The PDK used here is ASAP7 with modified .lib files: the timing, capacitance and power values were changed, while the .lef, .gds and wire RC files are unchanged. All results below are for the modified .lib, and differ from what the original PDK gives.

--- config.mk ---
export PLATFORM = asap7
export DESIGN_NAME = controller_flat
export DESIGN_NICKNAME = d
export VERILOG_FILES = /design/src/rtl/controller_if.sv /design/src/rtl/controller.sv /design/src/flat_wrapper.sv
export SDC_FILE = /design/constraint.sdc
export NUM_CORES = 1
export LEC_CHECK = 0
export BC_NLDM_LIB_FILES = /design/modified/asap7sc7p5t_AO_RVT_FF_nldm_211120.lib /design/modified/asap7sc7p5t_INVBUF_RVT_FF_nldm_220122.lib /design/modified/asap7sc7p5t_OA_RVT_FF_nldm_211120.lib /design/modified/asap7sc7p5t_SIMPLE_RVT_FF_nldm_211120.lib /design/modified/asap7sc7p5t_SEQ_RVT_FF_nldm_220123.lib
export BUFFER_PORTS_ARGS = -buffer_cell BUFx4_ASAP7_75t_R
export CORE_AREA = 1.2 1.2 6.7 6.9
export CORNER = BC
export DETAILED_ROUTE_END_ITERATION = 8
export DIE_AREA = 0 0 7.9 8.1
export PLACE_DENSITY = 0.85
export SLEW_MARGIN = 10
export SYNTH_ARGS = -nofsm -noshare
export SYNTH_HDL_FRONTEND = slang
export SYNTH_SLANG_ARGS = --single-unit
export TNS_END_PERCENT = 5
--- constraint.sdc ---
# times in ps, capacitances in fF
create_clock -name clk -period 341 [get_ports clk]
set_input_delay 0 -clock clk [delete_from_list [all_inputs] [get_ports clk]]
set_output_delay 0 -clock clk [all_outputs]
set_load 2 [all_outputs]
--- src/rtl/controller_if.sv ---
// Instruction, zero flag and control word shared by the controller and its datapath.
// The controller connects through the slave modport; the driver of IR/z uses master.
interface controller_if;
    logic [15:0] IR;
    logic        z;
    logic [48:0] OPs;

    modport master (output IR, output z, input OPs);
    modport slave  (input IR, input z, output OPs);
endinterface

--- src/rtl/controller.sv ---
// Moore FSM sequencing fetch/decode/execute and emitting a 49-bit control word per state.
// Define CONTROLLER_DEBUG_STATE_EN to expose the state code on OPs[48:43]; otherwise those bits are 0.
module controller (
    input  logic         clk,
    input  logic         rst,
    controller_if.slave  bus
);
    localparam logic [5:0] S_IDLE   = 6'd0;
    localparam logic [5:0] S_FETCH1 = 6'd1;
    localparam logic [5:0] S_FETCH2 = 6'd2;
    localparam logic [5:0] S_FETCH3 = 6'd3;
    localparam logic [5:0] S_DECODE = 6'd4;
    localparam logic [5:0] S_LDAC1  = 6'd5;
    localparam logic [5:0] S_LDAC2  = 6'd6;
    localparam logic [5:0] S_STAC1  = 6'd7;
    localparam logic [5:0] S_STAC2  = 6'd8;
    localparam logic [5:0] S_MVACR  = 6'd9;
    localparam logic [5:0] S_ADD    = 6'd10;
    localparam logic [5:0] S_SUB    = 6'd11;
    localparam logic [5:0] S_INC    = 6'd12;
    localparam logic [5:0] S_CLAC   = 6'd13;
    localparam logic [5:0] S_JUMP   = 6'd14;
    localparam logic [5:0] S_JNOT   = 6'd15;
    localparam logic [5:0] S_HALT   = 6'd63;

    localparam logic [4:0] BUS_PC  = 5'd1;
    localparam logic [4:0] BUS_DR  = 5'd2;
    localparam logic [4:0] BUS_AC  = 5'd3;
    localparam logic [4:0] BUS_R   = 5'd4;
    localparam logic [4:0] BUS_MEM = 5'd6;
    localparam logic [4:0] BUS_OPR = 5'd7;

    localparam int R_AR = 0;
    localparam int R_PC = 1;
    localparam int R_DR = 2;
    localparam int R_IR = 3;
    localparam int R_AC = 4;
    localparam int R_R  = 5;

    logic [5:0]  state_q, state_d;
    logic [3:0]  alu_op;
    logic [4:0]  bus_sel;
    logic [6:0]  ld, inc, clr;
    logic        mem_read, mem_write;
    logic [15:0] ld_f;
    logic [7:0]  inc_f, clr_f;
    logic [5:0]  state_f;
    logic        unused_operand;

    assign unused_operand = ^bus.IR[15:8];

    always_ff @(posedge clk or posedge rst) begin
        if (rst) state_q <= S_IDLE;
        else     state_q <= state_d;
    end

    // IR and z only influence the transition out of DECODE.
    always_comb begin
        state_d = S_IDLE;
        case (state_q)
            S_IDLE:   state_d = S_FETCH1;
            S_FETCH1: state_d = S_FETCH2;
            S_FETCH2: state_d = S_FETCH3;
            S_FETCH3: state_d = S_DECODE;
            S_DECODE: begin
                case (bus.IR[7:0])
                    8'd1:    state_d = S_LDAC1;
                    8'd2:    state_d = S_STAC1;
                    8'd3:    state_d = S_MVACR;
                    8'd4:    state_d = S_ADD;
                    8'd5:    state_d = S_SUB;
                    8'd6:    state_d = S_INC;
                    8'd7:    state_d = S_CLAC;
                    8'd8:    state_d = S_JUMP;
                    8'd9:    state_d = bus.z ? S_JUMP : S_JNOT;
                    8'd21:   state_d = S_HALT;
                    default: state_d = S_FETCH1;
                endcase
            end
            S_LDAC1:  state_d = S_LDAC2;
            S_STAC1:  state_d = S_STAC2;
            S_LDAC2, S_STAC2, S_MVACR, S_ADD, S_SUB,
            S_INC, S_CLAC, S_JUMP, S_JNOT: state_d = S_FETCH1;
            S_HALT:   state_d = S_HALT;
            default:  state_d = S_IDLE;
        endcase
    end

    always_comb begin
        alu_op    = 4'd0;
        bus_sel   = 5'd0;
        ld        = '0;
        inc       = '0;
        clr       = '0;
        mem_read  = 1'b0;
        mem_write = 1'b0;
        case (state_q)
            S_FETCH1: begin bus_sel = BUS_PC;  ld[R_AR] = 1'b1; end
            S_FETCH2: begin mem_read = 1'b1; bus_sel = BUS_MEM; ld[R_DR] = 1'b1; inc[R_PC] = 1'b1; end
            S_FETCH3: begin bus_sel = BUS_DR;  ld[R_IR] = 1'b1; end
            S_DECODE: begin bus_sel = BUS_OPR; ld[R_AR] = 1'b1; end
            S_LDAC1:  begin mem_read = 1'b1; bus_sel = BUS_MEM; ld[R_DR] = 1'b1; end
            S_LDAC2:  begin bus_sel = BUS_DR;  ld[R_AC] = 1'b1; end
            S_STAC1:  begin bus_sel = BUS_AC;  ld[R_DR] = 1'b1; end
            S_STAC2:  begin bus_sel = BUS_DR;  mem_write = 1'b1; end
            S_MVACR:  begin bus_sel = BUS_AC;  ld[R_R] = 1'b1; end
            S_ADD:    begin alu_op = 4'd1; bus_sel = BUS_R; ld[R_AC] = 1'b1; end
            S_SUB:    begin alu_op = 4'd2; bus_sel = BUS_R; ld[R_AC] = 1'b1; end
            S_INC:    inc[R_AC] = 1'b1;
            S_CLAC:   clr[R_AC] = 1'b1;
            S_JUMP:   begin bus_sel = BUS_OPR; ld[R_PC] = 1'b1; end
            default:  ;
        endcase
    end

    // Widen the 7-entry register masks into their fixed-width OPs fields.
    genvar gi;
    for (gi = 0; gi < 16; gi++) begin : g_ld
        if (gi < 7) begin : g_used
            assign ld_f[gi] = ld[gi];
        end else begin : g_pad
            assign ld_f[gi] = 1'b0;
        end
    end
    for (gi = 0; gi < 8; gi++) begin : g_inc_clr
        if (gi < 7) begin : g_used
            assign inc_f[gi] = inc[gi];
            assign clr_f[gi] = clr[gi];
        end else begin : g_pad
            assign inc_f[gi] = 1'b0;
            assign clr_f[gi] = 1'b0;
        end
    end

`ifdef CONTROLLER_DEBUG_STATE_EN
    assign state_f = state_q;
`else
    assign state_f = 6'd0;
`endif

    assign bus.OPs = {state_f, alu_op, bus_sel, ld_f, inc_f, clr_f, mem_read, mem_write};
endmodule

--- src/flat_wrapper.sv ---
// flat-port wrapper written by rule: the top's interface ports become plain ports
module controller_flat 
  (clk, rst, bus_IR, bus_z, bus_OPs);
  controller_if bus_i ();
  input  logic clk;
  input  logic rst;
  input wire logic [$bits(bus_i.IR)-1:0] bus_IR;
  input wire logic [$bits(bus_i.z)-1:0] bus_z;
  output wire logic [$bits(bus_i.OPs)-1:0] bus_OPs;
  assign bus_i.IR = bus_IR;
  assign bus_i.z = bus_z;
  assign bus_OPs = bus_i.OPs;
  controller u_core (.clk(clk), .rst(rst), .bus(bus_i));
endmodule
--- asap7_excerpts/config.mk ---
# From asap7/config.mk (excerpt)
# A value set with ?= is a default, which the design's own settings replace.
export DONT_USE_CELLS          = *x1p*_ASAP7* *xp*_ASAP7*
export DONT_USE_CELLS          += SDF* ICG*
export IO_PLACER_H             ?= M4
export IO_PLACER_V             ?= M5
export MIN_ROUTING_LAYER       ?= M2
export MIN_CLK_ROUTING_LAYER   ?= M4
export MAX_ROUTING_LAYER       ?= M7
--- asap7_excerpts/tech.lef ---
# From asap7/lef/asap7_tech_1x_201209.lef (excerpt)
LAYER M2
  TYPE ROUTING ;
  DIRECTION HORIZONTAL ;
  WIDTH 0.018 ;
  PITCH 0.045 0.036 ;
END M2
LAYER M3
  TYPE ROUTING ;
  DIRECTION VERTICAL ;
  PITCH 0.036 ;
  WIDTH 0.018 ;
END M3
LAYER M4
  TYPE ROUTING ;
  DIRECTION HORIZONTAL ;
  PITCH 0.048 ;
  WIDTH 0.024 ;
END M4
LAYER M5
  TYPE ROUTING ;
  DIRECTION VERTICAL ;
  PITCH 0.048 ;
  WIDTH 0.024 ;
END M5
LAYER M6
  TYPE ROUTING ;
  DIRECTION HORIZONTAL ;
  PITCH 0.064 ;
  WIDTH 0.032 ;
END M6
LAYER M7
  TYPE ROUTING ;
  DIRECTION VERTICAL ;
  PITCH 0.064 ;
  WIDTH 0.032 ;
  TYPE ROUTING ;
  DIRECTION VERTICAL ;
END M7
# From asap7/lef/asap7sc7p5t_28_R_1x_220121a.lef (excerpt)
SITE asap7sc7p5t
  CLASS CORE ;
  SIZE 0.054 BY 0.270 ;
END asap7sc7p5t
--- asap7_excerpts/setRC.tcl ---
# From asap7/setRC.tcl (excerpt)
# Resistance in kohm and capacitance in fF, per um of wire. Final timing uses extracted values instead.
set_layer_rc -layer M2 -resistance 4.62311E-02 -capacitance 1.84542E-01
set_layer_rc -layer M3 -resistance 3.63251E-02 -capacitance 1.53955E-01
set_layer_rc -layer M4 -resistance 2.03083E-02 -capacitance 1.89434E-01
set_layer_rc -layer M5 -resistance 1.93005E-02 -capacitance 1.71593E-01
set_layer_rc -layer M6 -resistance 1.18619E-02 -capacitance 1.76146E-01
set_layer_rc -layer M7 -resistance 1.25311E-02 -capacitance 1.47030E-01
set_wire_rc -signal -resistance 3.23151E-02 -capacitance 1.73323E-01
set_wire_rc -clock -resistance 5.13971E-02 -capacitance 1.44549E-01
--- asap7_excerpts/modified/cells.lib ---
/* Modified .lib (not the original ASAP7 values) */
/* An excerpt, not the whole library; the values are the modified ones that the flow read. Cells:
   for some kinds of gate, the type with the most total area after synthesis (run 1). Some cells of
   the worst setup path after synthesis (run 1) are included. Delay tables are given for some arcs
   of that path, cut to the rows and columns near its slews and loads. Of an arc's conditions, only
   those that set its delay on the path are kept. Further tables are examples, with their first few
   index points only. Units and nominal conditions, the same in each file, are given once.
   Everything else is left out. */
/* /design/modified/asap7sc7p5t_AO_RVT_FF_nldm_211120.lib (modified) */
library (asap7sc7p5t_AO_RVT_FF_nldm_211120) {
  delay_model : table_lookup;
  capacitive_load_unit (1,ff);
  leakage_power_unit : "1pW";
  time_unit : "1ps";
  voltage_unit : "1V";
  input_threshold_pct_fall : 50;
  input_threshold_pct_rise : 50;
  nom_voltage : 0.77;
  output_threshold_pct_fall : 50;
  output_threshold_pct_rise : 50;
  slew_lower_threshold_pct_fall : 10;
  slew_lower_threshold_pct_rise : 10;
  slew_upper_threshold_pct_fall : 90;
  slew_upper_threshold_pct_rise : 90;
  lu_table_template (delay_template_7x7_x1) {
    variable_1 : input_net_transition;
    variable_2 : total_output_net_capacitance;
  }
  cell (AO21x1_ASAP7_75t_R) {
    area : 0.08748;
    leakage_power () {
      value : 67.2524;
    }
    pin (Y) {
      direction : output;
      function : "(A1 * A2) + (B)";
      timing () {
        related_pin : "B";
        timing_sense : positive_unate;
        timing_type : combinational;
        when : "(!A1 * A2)";
        cell_rise (delay_template_7x7_x1) {
          index_1 ("5, 10");
          index_2 ("0.72, 1.44, 2.88");
          values ( \
            "11.067, 13.3511, 17.5433", \
            "12.66, 14.9141, 19.1194" \
          );
        }
      }
    }
    pin (A1) {
      direction : input;
      capacitance : 0.75021;
    }
    pin (A2) {
      direction : input;
      capacitance : 0.767349;
    }
    pin (B) {
      direction : input;
      capacitance : 0.7677;
    }
  }
}
/* /design/modified/asap7sc7p5t_INVBUF_RVT_FF_nldm_220122.lib (modified) */
library (asap7sc7p5t_INVBUF_RVT_FF_nldm_211120) {
  lu_table_template (delay_template_7x7_x1) {
    variable_1 : input_net_transition;
    variable_2 : total_output_net_capacitance;
  }
  power_lut_template (power_template_7x7_x1) {
    variable_1 : input_transition_time;
    variable_2 : total_output_net_capacitance;
  }
  cell (BUFx2_ASAP7_75t_R) {
    area : 0.0729;
    leakage_power () {
      value : 72.1922;
    }
    pin (Y) {
      direction : output;
      function : "A";
      timing () {
        related_pin : "A";
        timing_sense : positive_unate;
        timing_type : combinational;
        cell_rise (delay_template_7x7_x1) {
          index_1 ("5, 10, 20");
          index_2 ("1.44, 2.88, 5.76");
          values ( \
            "13.218, 15.6002, 19.8243", \
            "14.8063, 17.1824, 21.4091", \
            "17.6209, 19.9822, 24.1982" \
          );
        }
      }
      internal_power () {
        related_pin : "A";
        rise_power (power_template_7x7_x1) {
          index_1 ("5, 10, 20");
          index_2 ("1.44, 2.88");
          values ( \
            "0.270368, 0.282707", \
            "0.262276, 0.273019", \
            "0.255404, 0.26291" \
          );
        }
      }
    }
    pin (A) {
      direction : input;
      capacitance : 0.571272;
    }
  }
  cell (INVx1_ASAP7_75t_R) {
    area : 0.04374;
    leakage_power () {
      value : 53.4906;
    }
    pin (Y) {
      direction : output;
      function : "!A";
      timing () {
        related_pin : "A";
        timing_sense : negative_unate;
        timing_type : combinational;
        cell_rise (delay_template_7x7_x1) {
          index_1 ("20, 40");
          index_2 ("2.88, 5.76, 11.52");
          values ( \
            "10.609, 15.6274, 25.5497", \
            "14.1509, 20.2017, 30.2813" \
          );
        }
      }
    }
    pin (A) {
      direction : input;
      capacitance : 0.813622;
    }
  }
}
/* /design/modified/asap7sc7p5t_OA_RVT_FF_nldm_211120.lib (modified) */
library (asap7sc7p5t_OA_RVT_FF_nldm_211120) {
  lu_table_template (delay_template_7x7_x1) {
    variable_1 : input_net_transition;
    variable_2 : total_output_net_capacitance;
  }
  cell (OA21x2_ASAP7_75t_R) {
    area : 0.10206;
    leakage_power () {
      value : 156.279;
    }
    pin (Y) {
      direction : output;
      function : "(A1 * B) + (A2 * B)";
      timing () {
        related_pin : "B";
        timing_sense : positive_unate;
        timing_type : combinational;
        when : "(A1 * !A2)";
        cell_rise (delay_template_7x7_x1) {
          index_1 ("20, 40");
          index_2 ("1.44, 2.88");
          values ( \
            "14.956, 16.9671", \
            "17.1533, 19.2168" \
          );
        }
      }
    }
    pin (A1) {
      direction : input;
      capacitance : 0.612173;
    }
    pin (A2) {
      direction : input;
      capacitance : 0.642005;
    }
    pin (B) {
      direction : input;
      capacitance : 0.629958;
    }
  }
}
/* /design/modified/asap7sc7p5t_SIMPLE_RVT_FF_nldm_211120.lib (modified) */
library (asap7sc7p5t_SIMPLE_RVT_FF_nldm_250407) {
  lu_table_template (delay_template_7x7) {
    variable_1 : input_net_transition;
    variable_2 : total_output_net_capacitance;
  }
  power_lut_template (power_template_7x7) {
    variable_1 : input_transition_time;
    variable_2 : total_output_net_capacitance;
  }
  cell (AND3x1_ASAP7_75t_R) {
    area : 0.08748;
    cell_leakage_power : 62.5478;
    leakage_power () {
      value : 62.5478;
    }
    pin (Y) {
      direction : output;
      function : "(A * B * C)";
      internal_power () {
        related_pin : "C";
        rise_power (power_template_7x7) {
          index_1 ("5, 10, 20");
          index_2 ("0.72, 1.44");
          values ( \
            "0.228139, 0.234334", \
            "0.221412, 0.22754", \
            "0.21517, 0.21918" \
          );
        }
      }
    }
    pin (A) {
      direction : input;
      capacitance : 0.849319;
    }
    pin (B) {
      direction : input;
      capacitance : 0.796181;
    }
    pin (C) {
      direction : input;
      capacitance : 0.839042;
    }
  }
  cell (AND3x2_ASAP7_75t_R) {
    area : 0.10206;
    pin (Y) {
      direction : output;
      function : "(A * B * C)";
      timing () {
        related_pin : "C";
        timing_sense : positive_unate;
        timing_type : combinational;
        cell_rise (delay_template_7x7) {
          index_1 ("5, 10, 20");
          index_2 ("2.88, 5.76");
          values ( \
            "26.646, 32.0881", \
            "27.422, 32.8671", \
            "28.8546, 34.2904" \
          );
        }
      }
    }
    pin (A) {
      direction : input;
      capacitance : 0.850364;
    }
    pin (B) {
      direction : input;
      capacitance : 0.796036;
    }
    pin (C) {
      direction : input;
      capacitance : 0.839173;
    }
  }
  cell (NAND2x1_ASAP7_75t_R) {
    area : 0.08748;
    cell_leakage_power : 57.688;
    leakage_power () {
      value : 57.688;
    }
    pin (Y) {
      direction : output;
      function : "(!A) + (!B)";
      timing () {
        related_pin : "A";
        timing_sense : negative_unate;
        timing_type : combinational;
        cell_rise (delay_template_7x7) {
          index_1 ("5, 10, 20");
          index_2 ("0.72, 1.44");
          values ( \
            "6.7468, 8.48876", \
            "8.17276, 9.92513", \
            "10.696, 12.7811" \
          );
        }
      }
    }
    pin (A) {
      direction : input;
      capacitance : 1.3703;
    }
    pin (B) {
      direction : input;
      capacitance : 1.3723;
    }
  }
  cell (NOR2x1_ASAP7_75t_R) {
    area : 0.08748;
    cell_leakage_power : 71.103;
    leakage_power () {
      value : 71.103;
    }
    pin (Y) {
      direction : output;
      function : "(!A * !B)";
      timing () {
        related_pin : "A";
        timing_sense : negative_unate;
        timing_type : combinational;
        cell_rise (delay_template_7x7) {
          index_1 ("5, 10, 20");
          index_2 ("0.72, 1.44");
          values ( \
            "4.8051, 6.14292", \
            "5.6682, 7.04872", \
            "6.78015, 8.42611" \
          );
        }
      }
    }
    pin (A) {
      direction : input;
      capacitance : 1.1766;
    }
    pin (B) {
      direction : input;
      capacitance : 1.19253;
    }
  }
  cell (OR3x1_ASAP7_75t_R) {
    area : 0.08748;
    cell_leakage_power : 104.114;
    leakage_power () {
      value : 104.114;
    }
    pin (Y) {
      direction : output;
      function : "(A) + (B) + (C)";
      timing () {
        related_pin : "A";
        timing_sense : positive_unate;
        timing_type : combinational;
        cell_rise (delay_template_7x7) {
          index_1 ("5, 10, 20");
          index_2 ("0.72, 1.44, 2.88");
          values ( \
            "8.08828, 9.77354, 12.9323", \
            "9.22768, 10.9151, 14.0799", \
            "10.784, 12.4957, 15.7039" \
          );
        }
      }
    }
    pin (A) {
      direction : input;
      capacitance : 0.889025;
    }
    pin (B) {
      direction : input;
      capacitance : 0.833934;
    }
    pin (C) {
      direction : input;
      capacitance : 0.878924;
    }
  }
  cell (TIEHIx1_ASAP7_75t_R) {
    area : 0.04374;
    cell_leakage_power : 0.882143;
    leakage_power () {
      value : 0.882143;
    }
    pin (H) {
      direction : output;
      function : "1";
    }
  }
  cell (XNOR2x2_ASAP7_75t_R) {
    area : 0.16038;
    cell_leakage_power : 142.016;
    leakage_power () {
      value : 142.016;
    }
    pin (Y) {
      direction : output;
      function : "(A * B) + (!A * !B)";
      timing () {
        related_pin : "A";
        timing_sense : non_unate;
        timing_type : combinational;
        cell_rise (delay_template_7x7) {
          index_1 ("5, 10, 20");
          index_2 ("1.44, 2.88");
          values ( \
            "18.0397, 20.0123", \
            "19.0449, 21.0222", \
            "20.8042, 22.779" \
          );
        }
      }
    }
    pin (A) {
      direction : input;
      capacitance : 1.14717;
    }
    pin (B) {
      direction : input;
      capacitance : 1.0752;
    }
  }
}
/* /design/modified/asap7sc7p5t_SEQ_RVT_FF_nldm_220123.lib (modified) */
library (asap7sc7p5t_SEQ_RVT_FF_nldm_220123) {
  lu_table_template (delay_template_7x7) {
    variable_1 : input_net_transition;
    variable_2 : total_output_net_capacitance;
  }
  power_lut_template (passive_power_template_7x1) {
    variable_1 : input_transition_time;
  }
  cell (DFFASRHQNx1_ASAP7_75t_R) {
    area : 0.37908;
    leakage_power () {
      value : 253.592;
    }
    pin (QN) {
      direction : output;
      function : "IQN";
      timing () {
        related_pin : "CLK";
        timing_sense : non_unate;
        timing_type : rising_edge;
        cell_fall (delay_template_7x7) {
          index_1 ("5, 10, 20");
          index_2 ("2.88, 5.76");
          values ( \
            "49.0944, 59.2094", \
            "50.7092, 60.8211", \
            "53.6541, 63.7665" \
          );
        }
      }
    }
    pin (CLK) {
      direction : input;
      capacitance : 0.508184;
      internal_power () {
        when : "(!D * !RESETN * !SETN * !QN)";
        rise_power (passive_power_template_7x1) {
          index_1 ("5, 10, 20");
          values ( \
            "0.20739, 0.204389, 0.201483" \
          );
        }
      }
    }
    pin (D) {
      direction : input;
      capacitance : 0.629663;
    }
    pin (RESETN) {
      direction : input;
      capacitance : 0.810938;
    }
    pin (SETN) {
      direction : input;
      capacitance : 1.1761;
    }
    ff (IQN,IQNN) {
      clear : "!SETN";
      clocked_on : "CLK";
      next_state : "!D";
      preset : "!RESETN";
    }
  }
}
The following results are with the modified .lib, not the original.
; ---- Cells and area after synthesis (run 1), for the excerpt's cell types
[synth_cell_usage]
columns = cell_type, n, area_um2
row1 = BUFx2, 37, 2.697
row2 = DFFASRHQNx1, 5, 1.895
row3 = AND3x1, 10, 0.875
row4 = OA21x2, 8, 0.816
row5 = AO21x1, 9, 0.787
row6 = INVx1, 10, 0.437
row7 = NOR2x1, 5, 0.437
row8 = OR3x1, 5, 0.437
row9 = XNOR2x2, 2, 0.321
row10 = NAND2x1, 3, 0.262
row11 = AND3x2, 2, 0.204
row12 = TIEHIx1, 1, 0.044
row13 = other types (21), 41, 4.607
row14 = all cells, 138, 13.822

; ---- Cell delays on the worst setup path before layout (run 1)
; Ideal clock, no wire load.
[synth_launch]
kind = reg-to-reg
launch_clk_at_ps = 0.0
[synth_arcs]
columns = cell_type, pins, edges, in_slew_ps, load_fF, arc_delay_ps, out_arrival_ps
row1 = DFFASRHQNx1, CLK->QN, rise->fall, 0.0, 3.53, 49.8, 49.8
row2 = INVx1, A->Y, fall->rise, 31.4, 5.74, 18.2, 68.0
row3 = AND2x4, B->Y, rise->rise, 26.0, 2.81, 21.3, 89.3
row4 = AND3x2, C->Y, rise->rise, 9.7, 4.17, 29.8, 119.1
row5 = OA21x2, B->Y, rise->rise, 20.7, 0.76, 14.1, 133.2
row6 = AO21x1, B->Y, rise->rise, 5.5, 0.63, 10.9, 144.1
[synth_capture]
arrival_ps = 144.1
t_required_ps = 325.5
slack_ps = 181.4

The following results are with the modified .lib, not the original.
==> out/metrics.yaml, run 1 <==
worst_setup_path:
  endpoint_kind: "primary output"
  crit_type: "flop to primary output"
  cp.arrival_ps: 225
  cp.required_ps: 341
  rr_worst_depth: 5
  cp-start-kind: "flop"
  crit_path_max_fanout: 13
yosys:
  synth_cell_types: 33
  synth.top_cell.area_share_pct: 19.5
  synth_top_area_cell: "BUFx2"
  ys_seq_area_share_pct: 13.7
  ys_ff_latch: 5
  synthTopCellsByArea: "BUFx2 20%, DFFASRHQNx1 14%, AND3x1 6.3%, OA21x2 5.9%, AO21x1 5.7%"
  yosysWarnings: 1
  synth.cell_area_um2: 13.8
  netlist_instances: 138
  syn_avg_cell_area_um2: 0.100
power:
  p_int_uw: 154
  p_sw_uw: 134
  clock_power_share_pct: 9.3
  combPwrFrac_pct: 72.0
  p_leak_uw: 0.00956
  peakVddDrop_mv: 7.28
  switching_share_pct: 46.5
  finalPower_uw: 287
  seq_power_share_pct: 18.7
  p_per_area_nw_per_um2: 17800
finish:
  final_cells: 202
  final-seq-area_um2: 1.90
  drive_above_1_share_pct: 38.3
  reg.largest.list: "u_core.state_q: 5 flops"
  area_growth_pct: 16.8
  nFillCells: 191
  max_flop_register: "u_core.state_q"
  num_antenna_cells: 0
  largest_reg_flops: 5
  multi_input_area_um2: 7.81
  finalNetCount: 182
routing:
  num_vias: 1114
  first_iter_violations: 7
  drc: 0
  via_per_inst: 5.51
  drt-pass1-iter-count: 2
  final_antenna_net_count: 0
  routedWlPerCell_um: 1.42
  drt_wl_total_um: 286
timing:
  rsz0062_at_grt: "no"
  max_freq_ghz: 4.44
  skew_ps: 1.06
  period_share_pct: 66.1
  tightest_slew_ps: 126
  hold_violations: 0
  finalMaxSlewViolations: 0
  maxSlewHeadroom_pct: 60.5
  setup-violations-final: 0
  fin_setup_tns_ps: 0
  whs_ps: 1.93
  period_minus_slack_ps: 225
cts:
  clk_pin_slew_ps: 9
  clock_path_buffers: 2
  cts_tree: "done"
  cts_root_buffer: "BUFx2"
  numCtsBuffers: 3
  cts.sinks: 5
  htree_num_levels: 1
  clk_latency_ps: 26
  cts_setup_buffers: 0
hold_path:
  holdPathStages: 2
  worst_hold_path_type: "input port to flop"
placement:
  portBuffers: 26
  hpwlAfterDp_um: 250
  routabilityCongestion: 0.473
  dp_cells: 196
global_routing:
  track_usage_pct: 5.36
  grt_pass1_wl_um: 457
  grt_pass1_vias: 1041
  overflow: 0
  grt_max_degree: 17
floorplanning:
  start_util_pct: 46.9
  ios: 68
  die_area_um2: 64.0
  die_h_um: 8.10
  std_cell_rows: 20
  fp.dieW_um: 7.90
  core_um2: 29.5
run:
  drv_cap: 0
run_status:
  outcome: "finished, final reports clean"
[worst max-delay path, stage by stage, from the launching register on]
cell         delay [ps]
DFFASRHQNx1          82
INVx1                26
AND2x4               25
OA21x2               14
OR3x1                16
AND2x2               15
BUFx4                20
[layout by cell type (no fill, tap or decap)]
cell type	n
OR4x1	2
XOR2x2	1
AO21x2	1
AND3x1	10
NOR2x1	5
BUFx4	26
OR3x1	5
AO21x1	9
AND2x4	2
AND5x1	3
AO32x1	3
TIEHIx1	5
DFFASRHQNx1	5
INVx1	10
NAND2x1	3
BUFx2	6
AOI22x1	1
OA21x2	8
AND2x2	8
OA211x2	2
OR2x2	1
NOR3x1	1
AND3x4	1
INVx3	1
AND4x1	3
AO33x2	1
OAI21x1	1
AND3x2	2
AOI21x1	1
TIELOx1	33
XNOR2x2	2
[synth_stat cells (all sizes together)]
cell type  count
OR3            5
OAI21          1
OA211          2
TIEHI          1
AO33           1
AND2          10
OA21           8
BUF           44
AOI22          1
NAND2          3
DFFASRHQN      5
AND4           3
AO21          10
XNOR2          2
INV           11
AOI21          1
XOR2           1
TIELO          1
OR4            2
AO32           3
AND3          13
AND5           3
OR2            1
NOR3           1
NOR2           5
[layer usage]
layer  up-vias  GRT usage (%)  wire length [um]
M1         443              -                 -
M2         539           9.06                82
M3         106           11.5               133
M4          26           3.07                50
M5           0           2.58                20
M6           0              0                 0
M7           -              0                 0
[power by group through the flow]
| stage | sequential (uW) | combinational (uW) | clock (uW) |
|---|---|---|---|
| floorplan | 22.9 | 199 | 0 |
| global placement | 53.1 | 205 | 0 |
| detailed placement | 53.7 | 207 | 0 |
| CTS | 53.4 | 208 | 27.0 |
| global route | 55.2 | 216 | 28.1 |
| finish | 53.7 | 207 | 26.9 |
[cell families (layout without fill, tap and decap cells)]
family / count (synthesis) / in the layout / synth area share [%]
AOI/OAI and AO/OA: 27 / 27 / 20.4
xor gates and xnor gates: 3 / 3 / 3.48
buffers and inverters: 55 / 43 / 29.1
DFF: 5 / 5 / 13.7
other: 2 / 38 / 0.633
and+or+nand+nor: 46 / 46 / 32.7
[layout make-up]
type / instances / share of cell area (%)
tie cells: 38 / 10.3
well taps: 40 / 7.23
multi-input cells: 76 / 48.4
inverters: 11 / 3.16
repair buffers: 28 / 17.3
clock buffers: 4 / 1.81
flip-flops and latches: 5 / 11.7
[worst paths after layout]
check	from	endpoint	slack [ps]
max	u_core.state_q[2]	bus_OPs[35]	116
min	bus_IR[4]	u_core.state_q[4]	2
max reg2reg	u_core.state_q[2]	u_core.state_q[2]	133
min reg2reg	u_core.state_q[4]	u_core.state_q[4]	85
max in group asynchronous	rst	u_core.state_q[4]	327
min in group asynchronous	rst	u_core.state_q[1]	2
[timing repair]
item	CTS	global route
hold buffers	2	0
setup endpoints to repair	0	0
gates resized for setup	0	0
endpoints found under the hold margin	5	0
[through the flow]
stage | setup slack (ps) | instance area [um^2] | utilization [%]
CTS | 116 | 16.1 | 54.8
global route | 107 | 16.1 | 54.8
floorplan | 181 | 15.4 | -
detailed placement | 134 | 15.7 | 53.3
finish | 116 | 16.1 | 54.8
global placement | 134 | 15.7 | 53.3
Power figures use the tool's default switching activity.
==> run 2: changes to the inputs <==
--- a/config.mk
+++ b/config.mk
@@ -7,11 +7,11 @@
 export LEC_CHECK = 0
 export BC_NLDM_LIB_FILES = /design/modified/asap7sc7p5t_AO_RVT_FF_nldm_211120.lib /design/modified/asap7sc7p5t_INVBUF_RVT_FF_nldm_220122.lib /design/modified/asap7sc7p5t_OA_RVT_FF_nldm_211120.lib /design/modified/asap7sc7p5t_SIMPLE_RVT_FF_nldm_211120.lib /design/modified/asap7sc7p5t_SEQ_RVT_FF_nldm_220123.lib
 export BUFFER_PORTS_ARGS = -buffer_cell BUFx4_ASAP7_75t_R
-export CORE_AREA = 1.2 1.2 6.7 6.9
+export CORE_AREA = 1.2 1.2 6.9 7.1
 export CORNER = BC
 export DETAILED_ROUTE_END_ITERATION = 8
-export DIE_AREA = 0 0 7.9 8.1
-export PLACE_DENSITY = 0.85
+export DIE_AREA = 0 0 8.1 8.3
+export PLACE_DENSITY = 0.8
 export SLEW_MARGIN = 10
 export SYNTH_ARGS = -nofsm -noshare
 export SYNTH_HDL_FRONTEND = slang
==> constraint.sdc (replaced) <==
# times in ps, capacitances in fF
create_clock -name clk -period 230 [get_ports clk]
set_input_delay 0 -clock clk [delete_from_list [all_inputs] [get_ports clk]]
set_output_delay 0 -clock clk [all_outputs]
set_load 2 [all_outputs]
The following results are with the modified .lib, not the original.
==> out/metrics.yaml, run 2 (synthesis results as in run 1) <==
run_status:
  outcome: "finished, final reports clean"
floorplanning:
  fp.dieW_um: 8.10  # +2.5%
  die_area_um2: 67.2  # +5.1%
  die_h_um: 8.30  # +2.5%
  std_cell_rows: 21  # +5.0%
  start_util_pct: 43.4  # -3.5 points
  core_um2: 31.8  # +8.1%
  ios: 68  # unchanged
finish:
  largest_reg_flops: 5  # unchanged
  num_antenna_cells: 0  # unchanged
  drive_above_1_share_pct: 40.5  # +2.2 points
  max_flop_register: "u_core.state_q"
  final_cell_mix: "33 x TIELOx1, 26 x BUFx4, 10 x AND3x1, 10 x INVx1"
  final_common_cell: "TIELOx1"
  finalNetCount: 188  # +3.3%
  area_growth_pct: 20.7
  reg.largest.list: "u_core.state_q: 5 flops"
timing:
  period_share_pct: 92.9
  hold_violations: 0  # unchanged
  rsz0062_at_grt: "no"
  finalMaxSlewViolations: 0  # unchanged
  max_freq_ghz: 4.68
  skew_ps: 1.70  # +0.641 ps
  tightest_slew_ps: 78.7  # -47.7 ps
  fin_setup_tns_ps: 0  # unchanged
  period_minus_slack_ps: 214
  setup-violations-final: 0  # unchanged
  maxSlewHeadroom_pct: 75.4  # +15 points
routing:
  wl_m3_um: 144  # +8.3%
  routedWlPerCell_um: 1.43  # +1.2%
  via_per_inst: 5.50  # -0.18%
  wl_m4_um: 40  # -20%
  num_vias: 1156  # +3.8%
  drc: 0  # unchanged
  wl_m2_um: 88  # +7.3%
  first_iter_violations: 9  # +2
  drt-pass1-iter-count: 4  # +2
  drt_wl_total_um: 301  # +5.2%
  final_antenna_net_count: 0  # unchanged
global_routing:
  track_usage_pct: 5.58  # +0.22 points
  grt_pass1_wl_um: 490  # +7.2%
  overflow: 0  # unchanged
  grt_pass1_vias: 1122  # +7.8%
  grt_max_degree: 16  # -1
hold_path:
  hold_start: "bus_IR[6]"
  worst_hold_path_type: "input port to flop"
power:
  finalPower_uw: 444  # +55%
  peakVddDrop_mv: 14.9  # +100%
  p_sw_uw: 205  # +53%
  p_int_uw: 239  # +56%
  clock_power_share_pct: 9.4  # about the same
  combPwrFrac_pct: 80.2  # +8.2 points
  p_leak_uw: 0.00987  # +3.2%
  p_per_area_nw_per_um2: 26600  # +50%
  switching_share_pct: 46.1  # -0.38 points
  seq_power_share_pct: 10.4  # -8.3 points
cts:
  clk_pin_slew_ps: 9  # about the same
  cts_setup_buffers: 0  # unchanged
  cts_tree: "done"
  cts_resized: 0  # unchanged
  numCtsBuffers: 3  # unchanged
  cts_hold_buffers: 5  # +3
  cts.sinks: 5  # unchanged
  clk_latency_ps: 28  # about the same
  htree_num_levels: 1  # unchanged
  cts_root_buffer: "BUFx2"
  clock_path_buffers: 2  # unchanged
worst_setup_path:
  cp-endpoint: "bus_OPs[39]"
  r2r-start: "u_core.state_q[3]"
  crit_type: "flop to primary output"
  rr_worst_depth: 4  # -1
  cp.arrival_ps: 214  # -12 ps
  timing.rr.end: "u_core.state_q[2]"
  crit_start: "u_core.state_q[3]"
  cp.required_ps: 230  # -111 ps
  endpoint_kind: "primary output"
  cp-start-kind: "flop"
  crit_path_max_fanout: 9  # -4
  ff2ff_setup_slack_ps: 47  # -85 ps
placement:
  portBuffers: 26  # unchanged
  routabilityCongestion: 0.473  # about the same
  hpwlAfterDp_um: 257  # +2.6%
run:
  drv_cap: 0  # unchanged
-- run 2: changes by cell type in the layout (fill, tap and decap cells not counted) --
cell	previous run	this run
BUFx3	0	3
BUFx2	6	9
-- run 2: worst max-delay path, cell delays in order, from the launching register on --
cell	delay, ps
DFFASRHQNx1	73
INVx1	17
AND2x2	28
AND3x1	29
AND2x2	20
BUFx4	18
-- run 2: layout make-up --
cell class              instances  area [um^2]
fillers                       195         15.2
inverters                      11        0.510
multi-input cells              76         7.81
well taps                      42         1.22
repair buffers                 34         3.28
tie cells                      38         1.66
flip-flops and latches          5         1.90
clock buffers                   4        0.292
-- run 2: power groups by stage --
stage               combinational, uW  sequential, uW  clock [uW]
finish                            356            46.3        41.6
global route                      370            47.8        44.5
CTS                               357            46.3        42.1
detailed placement                354            46.6           0
global placement                  351            46.0           0
floorplan                         294            33.9           0
-- run 2: worst min path at each step --
stage | cells past startpoint | end
after global placement | 2 | u_core.state_q[2]
after floorplan | 1 | u_core.state_q[0]
after global routing | 4 | u_core.state_q[3]
after CTS | 4 | u_core.state_q[3]
after detailed placement | 2 | u_core.state_q[1]
final | 4 | u_core.state_q[3]
-- run 2: layer usage --
metal  part of all wire, %  global-route usage, %
M7                       0                      0
M3                      48                   11.5
M5                     9.0                   3.53
M6                       0                      0
M2                      29                   9.91
M4                      13                   2.40
-- run 2: per-stage QoR --
stage          util, %  hold slack, ps  setup slack, ps  cell area, um^2  std cells
2_1_floorplan        -           -9.26             70.4             15.4        174
3_3_place_gp      50.3            11.1             49.7             16.0        201
3_5_place_dp      50.3            12.0             47.4             16.0        201
4_1_cts           52.4            5.49             16.8             16.7        210
5_1_grt           52.4            5.04             8.90             16.7        210
6_report          52.4            6.12             16.4             16.7        210
